===== config.mk =====
export PLATFORM = ihp-sg13g2
export DESIGN_NAME = mem_stage
export DESIGN_NICKNAME = d
export VERILOG_FILES = /design/src/rtl/mem_stage.sv
export SDC_FILE = /design/constraint.sdc
export NUM_CORES = 1
export LEC_CHECK = 0
export BUFFER_PORTS_ARGS = -buffer_cell sg13g2_buf_2
export CAP_MARGIN = 20
export CELL_PAD_IN_SITES_DETAIL_PLACEMENT = 1
export CELL_PAD_IN_SITES_GLOBAL_PLACEMENT = 1
export CORE_MARGIN = 17
export CORE_UTILIZATION = 33
export DETAILED_ROUTE_END_ITERATION = 7
export PLACE_DENSITY = 0.9
export REMOVE_ABC_BUFFERS = 1
export SLEW_MARGIN = 5
export SYNTH_ARGS = -nofsm -noshare
export SYNTH_HDL_FRONTEND = slang
export SYNTH_SLANG_ARGS = --single-unit

===== constraint.sdc =====
create_clock -name clk -period 0.9 [get_ports clk]
set_input_delay 0.045 -clock clk [delete_from_list [all_inputs] [get_ports clk]]
set_output_delay 0.045 -clock clk [all_outputs]
set_load 0.05 [all_outputs]

===== src/rtl/mem_stage.sv =====
// mem_stage -- memory stage of the 5-stage RV32I pipeline.
//
// Holds the E->M pipeline register and drives the data-memory bus. A load or
// store that enters M raises dmem_req and keeps it raised until dmem_ready.
// Load data is sign/zero-extended on the way to the M->W register. Store data
// is replicated across byte lanes and byte enables are generated.
//
// Ports
//   clk, rst                 clock, synchronous active-high reset
//   *E inputs                instruction leaving the execute stage
//   FlushM                   turn the instruction entering M into a bubble
//   dmem_req/we/addr/wdata/be  data bus request side (addr is word aligned)
//   dmem_rdata, dmem_ready   data bus response side
//   MemStallM                hold F/D/E and this stage while an access waits
//   *M outputs               to the M->W pipeline register
//   MisalignM                (MEM_MISALIGN_TRAP_EN only) misaligned access flag
//
// Configuration macro: MEM_MISALIGN_TRAP_EN
//   defined   -> misaligned LH/SH/LW/SW never reach the bus and raise MisalignM
//   undefined -> the low address bits are ignored for halfword/word accesses

module mem_stage #(
   parameter int DATA_WIDTH = 32,
   parameter int ADDR_WIDTH = 32
) (
   input  logic                  clk,
   input  logic                  rst,
   input  logic                  RegWriteE,
   input  logic [1:0]            ResultSrcE,
   input  logic                  MemWriteE,
   input  logic                  MemReadE,
   input  logic [2:0]            funct3E,
   input  logic [31:0]           ALUResultE,
   input  logic [DATA_WIDTH-1:0] WriteDataE,
   input  logic [4:0]            RdE,
   input  logic [31:0]           PCPlus4E,
   input  logic                  FlushM,
   output logic                  dmem_req,
   output logic                  dmem_we,
   output logic [ADDR_WIDTH-1:0] dmem_addr,
   output logic [DATA_WIDTH-1:0] dmem_wdata,
   output logic [3:0]            dmem_be,
   input  logic [DATA_WIDTH-1:0] dmem_rdata,
   input  logic                  dmem_ready,
   output logic                  MemStallM,
`ifdef MEM_MISALIGN_TRAP_EN
   output logic                  MisalignM,
`endif
   output logic                  RegWriteM,
   output logic [1:0]            ResultSrcM,
   output logic [31:0]           ALUResultM,
   output logic [DATA_WIDTH-1:0] ReadDataM,
   output logic [4:0]            RdM,
   output logic [31:0]           PCPlus4M
);

   typedef enum logic {S_IDLE, S_ACCESS} state_t;

   state_t                state_q, state_d;
   logic                  regwrite_q, memwrite_q, memread_q;
   logic [2:0]            funct3_q;
   logic [DATA_WIDTH-1:0] writedata_q;
   logic                  mem_op_e;
   logic [3:0]            be_c;
   logic [DATA_WIDTH-1:0] wdata_c;
   logic [DATA_WIDTH-1:0] rdata_ext;
   logic                  misalign_m;

`ifdef MEM_MISALIGN_TRAP_EN
   // Halfwords need a[0]=0, words need a[1:0]=0; bytes are always fine.
   function automatic logic is_misaligned(input logic [1:0] size, input logic [1:0] a);
      case (size)
         2'b01:   is_misaligned = a[0];
         2'b10:   is_misaligned = (a != 2'b00);
         default: is_misaligned = 1'b0;
      endcase
   endfunction

   assign mem_op_e   = (MemReadE | MemWriteE) & ~FlushM
                       & ~is_misaligned(funct3E[1:0], ALUResultE[1:0]);
   assign misalign_m = (memread_q | memwrite_q)
                       & is_misaligned(funct3_q[1:0], ALUResultM[1:0]);
   assign MisalignM  = misalign_m;
`else
   assign mem_op_e   = (MemReadE | MemWriteE) & ~FlushM;
   assign misalign_m = 1'b0;
`endif

   // E->M register. It only moves when the stage is not stalled, so an
   // outstanding access keeps its address and data stable, and a flush that
   // arrives during a stall is ignored. A flush loads an all-zero bubble.
   always_ff @(posedge clk) begin
      if (rst) begin
         regwrite_q  <= 1'b0;
         ResultSrcM  <= 2'b00;
         memwrite_q  <= 1'b0;
         memread_q   <= 1'b0;
         funct3_q    <= 3'b000;
         ALUResultM  <= '0;
         writedata_q <= '0;
         RdM         <= '0;
         PCPlus4M    <= '0;
      end else if (!MemStallM) begin
         if (FlushM) begin
            regwrite_q  <= 1'b0;
            ResultSrcM  <= 2'b00;
            memwrite_q  <= 1'b0;
            memread_q   <= 1'b0;
            funct3_q    <= 3'b000;
            ALUResultM  <= '0;
            writedata_q <= '0;
            RdM         <= '0;
            PCPlus4M    <= '0;
         end else begin
            regwrite_q  <= RegWriteE;
            ResultSrcM  <= ResultSrcE;
            memwrite_q  <= MemWriteE;
            memread_q   <= MemReadE;
            funct3_q    <= funct3E;
            ALUResultM  <= ALUResultE;
            writedata_q <= WriteDataE;
            RdM         <= RdE;
            PCPlus4M    <= PCPlus4E;
         end
      end
   end

   // Access state register.
   always_ff @(posedge clk) begin
      if (rst) state_q <= S_IDLE;
      else     state_q <= state_d;
   end

   // Whenever the register captures a new instruction (no stall), the next
   // state is decided by that instruction alone. This gives back-to-back
   // accesses with no idle cycle in between: a memory op captured on the
   // ready edge keeps the FSM in ACCESS.
   always_comb begin
      state_d = state_q;
      if (!MemStallM) state_d = mem_op_e ? S_ACCESS : S_IDLE;
   end

   assign MemStallM = (state_q == S_ACCESS) & ~dmem_ready;

   // Store lane placement and byte enables. Loads read the whole word and
   // pick their lanes on the way back.
   always_comb begin
      be_c    = 4'b1111;
      wdata_c = writedata_q;
      if (memwrite_q) begin
         case (funct3_q[1:0])
            2'b00: begin
               be_c    = 4'b0001 << ALUResultM[1:0];
               wdata_c = {4{writedata_q[7:0]}};
            end
            2'b01: begin
               be_c    = ALUResultM[1] ? 4'b1100 : 4'b0011;
               wdata_c = {2{writedata_q[15:0]}};
            end
            default: begin
               be_c    = 4'b1111;
               wdata_c = writedata_q;
            end
         endcase
      end
   end

   // Load lane selection and extension. funct3[2] selects zero extension.
   always_comb begin
      logic [7:0]  byte_sel;
      logic [15:0] half_sel;
      byte_sel  = 8'h00;
      half_sel  = 16'h0000;
      rdata_ext = dmem_rdata;
      case (ALUResultM[1:0])
         2'b00:   byte_sel = dmem_rdata[7:0];
         2'b01:   byte_sel = dmem_rdata[15:8];
         2'b10:   byte_sel = dmem_rdata[23:16];
         default: byte_sel = dmem_rdata[31:24];
      endcase
      half_sel = ALUResultM[1] ? dmem_rdata[31:16] : dmem_rdata[15:0];
      case (funct3_q[1:0])
         2'b00:   rdata_ext = {{24{byte_sel[7] & ~funct3_q[2]}}, byte_sel};
         2'b01:   rdata_ext = {{16{half_sel[15] & ~funct3_q[2]}}, half_sel};
         default: rdata_ext = dmem_rdata;
      endcase
   end

   // Bus outputs are driven only while an access is in flight, so they are
   // zero when idle and constant for the whole ACCESS period.
   assign dmem_req   = (state_q == S_ACCESS);
   assign dmem_we    = dmem_req & memwrite_q;
   assign dmem_addr  = dmem_req ? {ALUResultM[ADDR_WIDTH-1:2], 2'b00} : '0;
   assign dmem_wdata = dmem_req ? wdata_c : '0;
   assign dmem_be    = dmem_req ? be_c : 4'b0000;

   assign ReadDataM  = (memread_q & ~misalign_m) ? rdata_ext : '0;
   assign RegWriteM  = regwrite_q & ~MemStallM & ~misalign_m;

endmodule

==> results by group, run 1 <==
Die
  – Starting Density: 0.3394
  – Die Width: 219.9 um
  – Well-Tap Cells: 0
  – Core area: 33620 um2
  – Die H: 219.9 um
  – Site Rows: 48
  – Die area: 48370 um2
  – Boundary Pins: 320

Finish
  – Antenna Cells: 0
  – Fill count: 1963
  – FF/Latch Area: 5396 um2
  – Nets@finish: 1577
  – Most common cell after layout, fill and taps aside: buf_2
  – Fin util: 0.7171
  – Most frequent cells in the layout: buf_2 (232), a21oi_2 (151), buf_8 (136)
  – Multi-input gate area: 6441 um2
  – Share of cells above drive strength 1: 0.5398
  – Synthesis-to-finish area growth: 111.3%

Synth
  – Syn Std Cell Area: 11410 um2
  – Avg Inst Size Synth: 14.97 um2
  – Predominant post-synthesis flop cell: dfrbpq_1
  – Number of synthesized register bits: 110
  – Ys Warns: 1
  – Seq/Total Area, Yosys: 0.4724
  – Synth cell types: 26
  – Synthesized instance count: 762

Route
  – Vias: 9528
  – WL final: 67120 um
  – DRC: 0
  – Drt first pass iters: 4
  – DR top layer: Metal5
  – DR vias/cell: 6.654
  – Metal3 Routed Length: 24920 um
  – Iter 0 DRT Violations: 966
  – DRT Metal2 WL: 35380 um
  – Metal4 WL: 6731 um
  – WL/cell: 46.87 um
  – Antenna Violating Nets Remaining: 0

Global routing
  – Vias in the first global route: 9052
  – Largest net degree at the start of global routing: 17
  – Initial antenna violation count: 0
  – Total track usage: 0.1569
  – Remaining Overflow, GRT: 0
  – Global-route wire length before repair: 82580 um

Power and ir drop
  – Peak VDD IR: 9.501 mV
  – PwrDens: 613.5 nW/um2
  – Leakage: 741.5 nW

Clock tree
  – CTS clk-pin slew, worst paths: 0.03 ns
  – TritonCTS buffer count: 17
  – Clock sink total: 110
  – Clock latency on the worst-skew pair: 0.31 ns
  – CTS Root Cell: buf_8
  – CTS tree: done
  – Max Root-Sink Buffers: 2
  – H-tree levels: 4

STA
  – Clock Skews: 0.007258 ns
  – Final setup fails: 212
  – F_max: 681.8 MHz
  – Fin. max-slew vios: 0
  – RSZ-0062 raised after global routing: yes
  – Setup WS post-layout: -0.5666 ns
  – Final hold vios: 0
  – Post-layout min period: 1.467 ns
  – Setup total negative slack: -50.01 ns
  – Worst slew margin: 0.8721
  – Slew @ Worst Pin: 0.3207 ns
  – Pins over their fanout limit: 1
  – Period utilisation layout: 1.630

Setup path
  – Arr. time, crit path: 1.42 ns
  – CP Data Required Time: 0.85 ns
  – Critical Path End Type: output pin
  – Max incr delay on CP: 0.22 ns
  – Kind of critical path: register to output pin
  – Worst path slowest cell: dfrbpq_2
  – CP Max Fanout: 5
  – Startpoint Class: register
  – CP Cell Sequence: mux2_1, and2_1, o21ai_1, buf_2, buf_4, a21oi_2, buf_8

Placed design
  – Placer congestion estimate: 0.6136
  – Setup WS pre-CTS: -0.2903 ns
  – Post-detail-place hpwl: 32330 um
  – Port bufs: 317

Status
  – Status: complete, but fails checks
  – Failing checks: max-fanout violations, negative setup slack

Run
  – Max Cap Viol: 0

Hold path
  – Min-delay worst type: input port to register
## final timing paths
kind | start | endpoint | slack, ns | cells after the start
setup / recovery | ALUResultM[1]$_SDFFE_PP0N_ | ReadDataM[26] | -0.57 | 7
hold / removal | rst | ALUResultM[17]$_SDFFE_PP0N_ | 0.12 | 3
setup reg to reg | dmem_req$_SDFFE_PP0N_ | PCPlus4M[31]$_SDFFE_PP0N_ | -0.21 | 9
hold reg to reg | PCPlus4M[16]$_SDFFE_PP0N_ | PCPlus4M[16]$_SDFFE_PP0N_ | 0.30 | 2
## logic make-up after synthesis
group	synth area share
and+or+nand+nor	0.2541
buffers and inverters	0.07539
AOI/OAI and AO/OA	0.1698
muxes	0.02704
DFF	0.4724
other	0.001272
## registers in the layout (all words and copies together) (netlist names)
register,count
memwrite_q,1
PCPlus4M,32
funct3_q,3
memread_q,1
ALUResultM,32
RdM,5
dmem_req,1
ResultSrcM,2
writedata_q,32
regwrite_q,1
## where the power goes
group	internal [mW]	switching (mW)	total (mW)
Combinational	1.65	1.72	3.38
Sequential	6.87	0.163	7.03
Clock	2.68	1.71	4.39
Total	11.2	3.59	14.8
## routing by layer
layer / GRT usage / up-vias
Metal5: 0 / -
Metal4: 0.01536 / 14
Metal3: 0.2073 / 662
Metal2: 0.4317 / 4937
Metal1: - / 3915
## cell usage after synthesis (10+ instances only)
cell	n	share of area
a21oi_1	151	0.12
nand2_1	150	0.095
dfrbpq_1	110	0.47
nand3_1	109	0.087
and2_1	53	0.042
buf_1	43	0.027
buf_2	20	0.016
nand2b_1	19	0.015
mux2_1	17	0.027
a21o_1	15	0.017
a22oi_1	15	0.014
buf_4	12	0.015
nor2b_1	11	0.0087
a21oi_2	10	0.013
## per-stage QoR
stage / instance area [um2] / hold slack, ns / instances / total power [mW]
6_report: 24110 / 0.1157 / 1432 / 14.79
5_1_grt: 24110 / 0.1014 / 1432 / 15.06
4_1_cts: 22950 / 0.09453 / 1414 / 14.04
3_5_place_dp: 16040 / 0.2315 / 1261 / 8.880
3_3_place_gp: 16010 / 0.2279 / 1257 / 8.820
2_1_floorplan: 11380 / 0.09772 / 791 / 7.936
## critical path: cells and delay by family (launching register included)
family / cells / cell delay, ns
compound gates: 2 / 0.20
buf+inv: 3 / 0.37
flops: 1 / 0.22
mux: 1 / 0.20
simple gates: 1 / 0.12
## cell type report
class	count	share of cell area
Timing Repair Buffer	622	0.4420
Multi-Input combinational cell	564	0.2672
Tie cell	112	0.03372
Inverter	5	0.001656
Clock inverter	2	0.0004516
Sequential cell	110	0.2238
Clock buffer	17	0.03109
## timing repair
| action | 4_1_cts | 5_1_grt |
|---|---|---|
| setup buffers | 24 | 33 |
| gates resized for setup | 531 | 189 |
| gates cloned | 0 | 0 |
| hold endpoints to repair | 110 | 0 |
| pin swaps | 147 | 128 |
| endpoints found under the setup margin | 208 | 212 |
| hold buffers | 110 | 0 |
(Power assumes the default switching activity.)
==> run 2, diff against run 1 <==
--- a/config.mk
+++ b/config.mk
@@ -5,11 +5,12 @@
 export SDC_FILE = /design/constraint.sdc
 export NUM_CORES = 1
 export LEC_CHECK = 0
+export ABC_CLOCK_PERIOD_IN_PS = 900
 export BUFFER_PORTS_ARGS = -buffer_cell sg13g2_buf_2
 export CAP_MARGIN = 20
 export CELL_PAD_IN_SITES_DETAIL_PLACEMENT = 1
 export CELL_PAD_IN_SITES_GLOBAL_PLACEMENT = 1
-export CORE_MARGIN = 17
+export CORE_MARGIN = 35
 export CORE_UTILIZATION = 33
 export DETAILED_ROUTE_END_ITERATION = 7
 export PLACE_DENSITY = 0.9
==> results by group, run 2 (synthesized netlist as in run 1, its figures left out) <==
Setup path
  – Cell mode on critical path: buf_8
  – FF-to-FF setup slack: -0.24 ns (was -0.21 ns)
  – RR Startpoint: dmem_req$_SDFFE_PP0N_ (unchanged)
  – Max incr delay on CP: 0.21 ns (was 0.22 ns)
  – Cell family with most CP delay: buffers and inverters (unchanged)
  – R2R depth: 10 (was 9)
  – Kind of critical path: register to output pin (unchanged)
  – Worst path slowest cell: dfrbpq_2 (unchanged)
  – Critical Path End Type: output pin (unchanged)
  – FF-to-FF End: writedata_q[9]$_SDFFE_PP0N_ (was PCPlus4M[31]$_SDFFE_PP0N_)
  – Worst path bufs/invs: 3 (unchanged)
  – CP Data Required Time: 0.85 ns (about the same)
  – CP Max Fanout: 8 (was 5)
  – CP Cell Sequence: mux2_1, buf_2, and2_1, o21ai_1, buf_8, a21oi_2, buf_8 (was mux2_1, and2_1, o21ai_1, buf_2, buf_4, a21oi_2, buf_8)
  – Startpoint Class: register (unchanged)
  – Arr. time, crit path: 1.40 ns (was 1.42 ns)

STA
  – RSZ-0062 raised after global routing: yes (unchanged)
  – Fin. max-slew vios: 0 (unchanged)
  – Clock Skews: 0.01528 ns (was 0.007258 ns)
  – Worst slew margin: 0.8863 (was 0.8721)
  – Post-layout min period: 1.446 ns (was 1.467 ns)
  – Final setup fails: 212 (unchanged)
  – Pins over their fanout limit: 1 (unchanged)
  – F_max: 691.6 MHz (was 681.8 MHz)
  – Setup WS post-layout: -0.5458 ns (was -0.5666 ns)
  – Slew @ Worst Pin: 0.2850 ns (was 0.3207 ns)
  – Period utilisation layout: 1.606 (was 1.630)
  – Final hold vios: 0 (unchanged)

Route
  – Iter 0 DRT Violations: 1005 (was 966)
  – WL/cell: 51.21 um (was 46.87 um)
  – Antenna Violating Nets Remaining: 0 (unchanged)
  – DRC: 0 (unchanged)
  – DR vias/cell: 6.662 (was 6.654)
  – WL final: 73120 um (was 67120 um)
  – Vias: 9513 (was 9528)
  – Drt first pass iters: 5 (was 4)

Die
  – Well-Tap Cells: 0 (unchanged)
  – Die Width: 255.9 um (was 219.9 um)
  – Core area: 33700 um2 (was 33620 um2)
  – Boundary Pins: 320 (unchanged)
  – Site Rows: 48 (unchanged)
  – Die H: 255.9 um (was 219.9 um)
  – Die area: 65500 um2 (was 48370 um2)
  – Starting Density: 0.3385 (was 0.3394)

Finish
  – Most frequent cells in the layout: buf_2 (237), a21oi_2 (156), buf_8 (139) (was buf_2 (232), a21oi_2 (151), buf_8 (136))
  – Share of cells above drive strength 1: 0.5455 (was 0.5398)
  – Nets@finish: 1573 (was 1577)
  – Top flop regs: ALUResultM x32, PCPlus4M x32, writedata_q x32 (unchanged)
  – Final Non-Filler Cells: 1428 (was 1432)
  – Finished layout cell area: 24010 um2 (was 24110 um2)
  – Most common cell after layout, fill and taps aside: buf_2 (unchanged)
  – Fill count: 1987 (was 1963)
  – Antenna Cells: 0 (unchanged)
  – Synthesis-to-finish area growth: 110.5% (was 111.3%)
  – Fin util: 0.7124 (was 0.7171)

Clock tree
  – TritonCTS buffer count: 17 (unchanged)
  – CTS Root Cell: buf_8 (unchanged)
  – H-tree levels: 4 (unchanged)
  – CTS tree: done (unchanged)
  – Clock sink total: 110 (unchanged)
  – Max Root-Sink Buffers: 2 (unchanged)
  – Clock latency on the worst-skew pair: 0.32 ns (was 0.31 ns)
  – CTS clk-pin slew, worst paths: 0.03 ns (about the same)

Status
  – Failing checks: max-fanout violations, negative setup slack (unchanged)
  – Status: complete, but fails checks (unchanged)

Global routing
  – Vias in the first global route: 9031 (was 9052)
  – Largest net degree at the start of global routing: 17 (unchanged)
  – Total track usage: 0.1213 (was 0.1569)
  – Initial antenna violation count: 0 (unchanged)
  – Global-route wire length before repair: 85770 um (was 82580 um)
  – Remaining Overflow, GRT: 0 (unchanged)

Power and ir drop
  – Leakage: 746.7 nW (was 741.5 nW)
  – Peak VDD IR: 18.43 mV (was 9.501 mV)
  – PwrDens: 615.2 nW/um2 (was 613.5 nW/um2)

Placed design
  – Placed cells: 1251 (was 1261)
  – Post-detail-place hpwl: 37730 um (was 32330 um)
  – Placer congestion estimate: 0.6190 (was 0.6136)
  – Port bufs: 317 (unchanged)
  – Post-DP Area: 15930 um2 (was 16040 um2)

Hold path
  – Min-delay worst type: input port to register (unchanged)
  – Worst hold stages: 5 (was 3)
  – Hold EP: memwrite_q$_SDFFE_PP0N_ (was ALUResultM[17]$_SDFFE_PP0N_)
  – Hold path startpoint: FlushM (was rst)

Run
  – Max Cap Viol: 0 (unchanged)
-- run 2: what timing repair did --
action / 4_1_cts / 5_1_grt
gates cloned: 0 / 0
setup buffers: 26 / 35
resized for setup: 433 / 279
endpoints found under the setup margin: 193 / 213
endpoints found under the hold margin: 109 / 0
hold buffers: 110 / 0
pin swaps: 138 / 122
-- run 2: worst max path at each step --
stage | endpoint | cells past startpoint | startpoint | slack [ns]
after floorplan | ALUResultM[0]$_SDFFE_PP0N_ | 4 | dmem_req$_SDFFE_PP0N_ | -3.19
after global placement | ReadDataM[19] | 7 | ALUResultM[1]$_SDFFE_PP0N_ | -0.16
after detailed placement | ReadDataM[10] | 7 | ALUResultM[1]$_SDFFE_PP0N_ | -0.20
after CTS | ReadDataM[19] | 7 | ALUResultM[1]$_SDFFE_PP0N_ | -0.44
after global routing | ReadDataM[14] | 7 | ALUResultM[1]$_SDFFE_PP0N_ | -0.60
final | ReadDataM[9] | 7 | ALUResultM[1]$_SDFFE_PP0N_ | -0.55
-- run 2: worst register-to-register path: stages (launching register included) --
cell	delay, ns
dfrbpq_2	0.20
buf_1	0.09
nand2b_2	0.11
buf_8	0.12
inv_16	0.03
buf_16	0.07
buf_16	0.09
buf_16	0.09
buf_1	0.08
nand2_2	0.06
a21oi_2	0.08
-- run 2: power by group --
group          switching (mW)  internal, mW
Combinational            1.76          1.66
Sequential              0.164          6.87
Clock                    1.64          2.68
-- run 2: layer usage --
layer   up-vias  routed length [um]  GRT usage
Metal5        -                  63          0
Metal1     3903                   -          -
Metal4        6                6705    0.01545
Metal3      635               29200     0.1750
Metal2     4969               37160     0.3100
-- run 2: final cells by class --
class	instances	area, um2	share of cell area
tie cells	112	812.9	0.03385
clock inverters	2	10.89	0.0004534
repair buffers	618	10530	0.4383
inverters	5	56.25	0.002342
clock buffers	17	749.3	0.03121
flip-flops and latches	110	5398	0.2248
multi-input cells	564	6459	0.2690
-- run 2: stage by stage --
stage / power (mW) / hold slack, ns / setup TNS [ns] / setup slack (ns)
after floorplan: 7.936 / 0.09772 / -409.58 / -3.194
after global placement: 8.848 / 0.2279 / -5.579 / -0.1597
after detailed placement: 8.900 / 0.2335 / -10.03 / -0.1975
after CTS: 13.93 / 0.1062 / -35.88 / -0.4390
after global routing: 15.06 / 0.2150 / -54.78 / -0.5992
final: 14.77 / 0.2256 / -47.00 / -0.5458
==> run 3, diff against run 2 <==
--- a/config.mk
+++ b/config.mk
@@ -10,11 +10,13 @@
 export CAP_MARGIN = 20
 export CELL_PAD_IN_SITES_DETAIL_PLACEMENT = 1
 export CELL_PAD_IN_SITES_GLOBAL_PLACEMENT = 1
+export CORE_ASPECT_RATIO = 2
 export CORE_MARGIN = 35
 export CORE_UTILIZATION = 33
 export DETAILED_ROUTE_END_ITERATION = 7
 export PLACE_DENSITY = 0.9
 export REMOVE_ABC_BUFFERS = 1
+export SETUP_SLACK_MARGIN = 0.3
 export SLEW_MARGIN = 5
 export SYNTH_ARGS = -nofsm -noshare
 export SYNTH_HDL_FRONTEND = slang
==> results by group, run 3 (synthesized netlist as in run 1, its figures left out) <==
Global routing
  – Vias in the first global route: 9111 (was 9031)
  – Largest net degree at the start of global routing: 17 (unchanged)
  – Initial antenna violation count: 4 (was 0)
  – Total track usage: 0.1254 (was 0.1213)
  – Global-route wire length before repair: 88130 um (was 85770 um)
  – Remaining Overflow, GRT: 0 (unchanged)

Hold path
  – Worst hold stages: 3 (was 5)
  – Hold path startpoint: rst (was FlushM)
  – Min-delay worst type: input port to register (unchanged)
  – Hold EP: PCPlus4M[29]$_SDFFE_PP0N_ (was memwrite_q$_SDFFE_PP0N_)

STA
  – Setup WS post-layout: -0.6427 ns (was -0.5458 ns)
  – Final setup fails: 212 (unchanged)
  – Clock Skews: 0.01038 ns (was 0.01528 ns)
  – RSZ-0062 raised after global routing: yes (unchanged)
  – Fin. max-slew vios: 0 (unchanged)
  – Post-layout min period: 1.543 ns (was 1.446 ns)
  – Pins over their fanout limit: 1 (unchanged)
  – Setup total negative slack: -62.50 ns (was -47.00 ns)
  – Final hold vios: 0 (unchanged)
  – F_max: 648.2 MHz (was 691.6 MHz)
  – Min Hold Slack: 0.1129 ns (was 0.2256 ns)
  – Slew @ Worst Pin: 0.2936 ns (was 0.2850 ns)
  – Period utilisation layout: 1.714 (was 1.606)
  – Worst slew margin: 0.8829 (was 0.8863)

Setup path
  – Startpoint Class: register (unchanged)
  – CP Data Required Time: 0.85 ns (about the same)
  – Arr. time, crit path: 1.50 ns (was 1.40 ns)
  – RR Startpoint: dmem_req$_SDFFE_PP0N_ (unchanged)
  – FF-to-FF End: RdM[3]$_SDFFE_PP0N_ (was writedata_q[9]$_SDFFE_PP0N_)
  – CP Max Fanout: 7 (was 8)
  – Critical Path End Type: output pin (unchanged)
  – Kind of critical path: register to output pin (unchanged)
  – R2R depth: 11 (was 10)
  – FF-to-FF setup slack: -0.35 ns (was -0.24 ns)

Placed design
  – Port bufs: 317 (unchanged)
  – Post-detail-place hpwl: 39320 um (was 37730 um)
  – Placer congestion estimate: 0.6046 (was 0.6190)
  – Post-DP Area: 16100 um2 (was 15930 um2)
  – Setup WS pre-CTS: -0.2203 ns (was -0.1975 ns)

Clock tree
  – CTS clk-pin slew, worst paths: 0.03 ns (about the same)
  – Clock latency on the worst-skew pair: 0.31 ns (was 0.32 ns)
  – CTS Root Cell: buf_8 (unchanged)
  – TritonCTS buffer count: 17 (unchanged)
  – Max Root-Sink Buffers: 2 (unchanged)
  – H-tree levels: 4 (unchanged)
  – Clock sink total: 110 (unchanged)
  – CTS tree: done (unchanged)

Route
  – DRC: 0 (unchanged)
  – WL final: 75690 um (was 73120 um)
  – Vias: 9955 (was 9513)
  – WL/cell: 50.66 um (was 51.21 um)
  – DR vias/cell: 6.663 (was 6.662)
  – Iter 0 DRT Violations: 1080 (was 1005)
  – Drt first pass iters: 4 (was 5)
  – Metal3 Routed Length: 26740 um (was 29200 um)
  – Metal4 WL: 9981 um (was 6705 um)
  – DRT Metal2 WL: 38960 um (was 37160 um)
  – Antenna Violating Nets Remaining: 0 (unchanged)

Power and ir drop
  – PwrDens: 580.5 nW/um2 (was 615.2 nW/um2)
  – Leakage: 678.8 nW (was 746.7 nW)
  – Peak VDD IR: 17.25 mV (was 18.43 mV)
  – Final Power: 15.17 mW (was 14.77 mW)

Status
  – Status: complete, but fails checks (unchanged)
  – Failing checks: max-fanout violations, negative setup slack (unchanged)

Finish
  – Finished layout cell area: 26140 um2 (was 24010 um2)
  – Share of cells above drive strength 1: 0.5678 (was 0.5455)
  – Most common cell after layout, fill and taps aside: buf_8 (was buf_2)
  – Synthesis-to-finish area growth: 129.1% (was 110.5%)
  – Multi-input gate area: 6338 um2 (was 6459 um2)
  – Nets@finish: 1635 (was 1573)
  – Most frequent cells in the layout: buf_8 (220), buf_2 (167), a21oi_2 (143) (was buf_2 (237), a21oi_2 (156), buf_8 (139))
  – FF/Latch Area: 5525 um2 (was 5398 um2)
  – Fill count: 1829 (was 1987)
  – Top flop regs: ALUResultM x32, PCPlus4M x32, writedata_q x32 (unchanged)

Die
  – Die H: 333.0 um (was 255.9 um)
  – Well-Tap Cells: 0 (unchanged)
  – Site Rows: 68 (was 48)
  – Core area: 33680 um2 (was 33700 um2)
  – Boundary Pins: 320 (unchanged)
  – Die Width: 201.5 um (was 255.9 um)
  – Die area: 67080 um2 (was 65500 um2)
  – Starting Density: 0.3387 (was 0.3385)

Run
  – Max Cap Viol: 0 (unchanged)
==> run 3: timing repair <==
| item | CTS | global route |
|---|---|---|
| hold buffers | 109 | 0 |
| pin swaps | 171 | 96 |
| setup buffers | 33 | 57 |
| gates resized for setup | 545 | 385 |
| endpoints found under the hold margin | 110 | 0 |
| endpoints found under the setup margin | 283 | 283 |
==> run 3: layout make-up <==
type,instances,area share
Antenna cell,4,0.0008329
Clock buffer,17,0.02867
Clock inverter,2,0.0004165
Inverter,5,0.002152
Multi-Input combinational cell,564,0.2425
Sequential cell,110,0.2114
Tie cell,112,0.03110
Timing Repair Buffer,680,0.4830
==> run 3: report_power, final <==
group	switching (mW)	internal, mW
Clock	1.63	2.67
Combinational	1.81	1.97
Sequential	0.173	6.92
Total	3.61	11.6
==> run 3: how the worst max path moves through the flow <==
stage | start | end | slack (ns)
4_1_cts | ALUResultM[0]$_SDFFE_PP0N_ | ReadDataM[7] | -0.45
5_1_grt | ALUResultM[1]$_SDFFE_PP0N_ | ReadDataM[13] | -0.70
6_report | ALUResultM[0]$_SDFFE_PP0N_ | ReadDataM[3] | -0.64
2_1_floorplan | dmem_req$_SDFFE_PP0N_ | ALUResultM[0]$_SDFFE_PP0N_ | -3.19
3_3_place_gp | funct3_q[0]$_SDFFE_PP0N_ | ReadDataM[1] | -0.21
3_5_place_dp | ALUResultM[1]$_SDFFE_PP0N_ | ReadDataM[15] | -0.22
==> run 3: per-layer routing <==
| metal | track usage | share of wire | vias to the layer above |
|---|---|---|---|
| Metal1 | - | - | 4031 |
| Metal2 | 0.3476 | 0.51 | 5095 |
| Metal3 | 0.1534 | 0.35 | 821 |
| Metal4 | 0.02081 | 0.13 | 8 |
| Metal5 | 0 | 0.00016 | - |
==> run 3: metrics by stage <==
stage,instances,util
4_1_cts,1433,0.6882
3_5_place_dp,1272,0.4780
3_3_place_gp,1270,0.4776
6_report,1494,0.7761
2_1_floorplan,791,-
5_1_grt,1494,0.7761
==> run 3: worst max-delay path, stage by stage, from the launching register on <==
cell and delay [ns]:
dfrbpq_2 0.20, buf_2 0.09, nor2b_2 0.21, buf_1 0.12, buf_2 0.08, nor2b_2 0.04
buf_8 0.09, a22oi_1 0.14, a21oi_2 0.11, buf_8 0.10
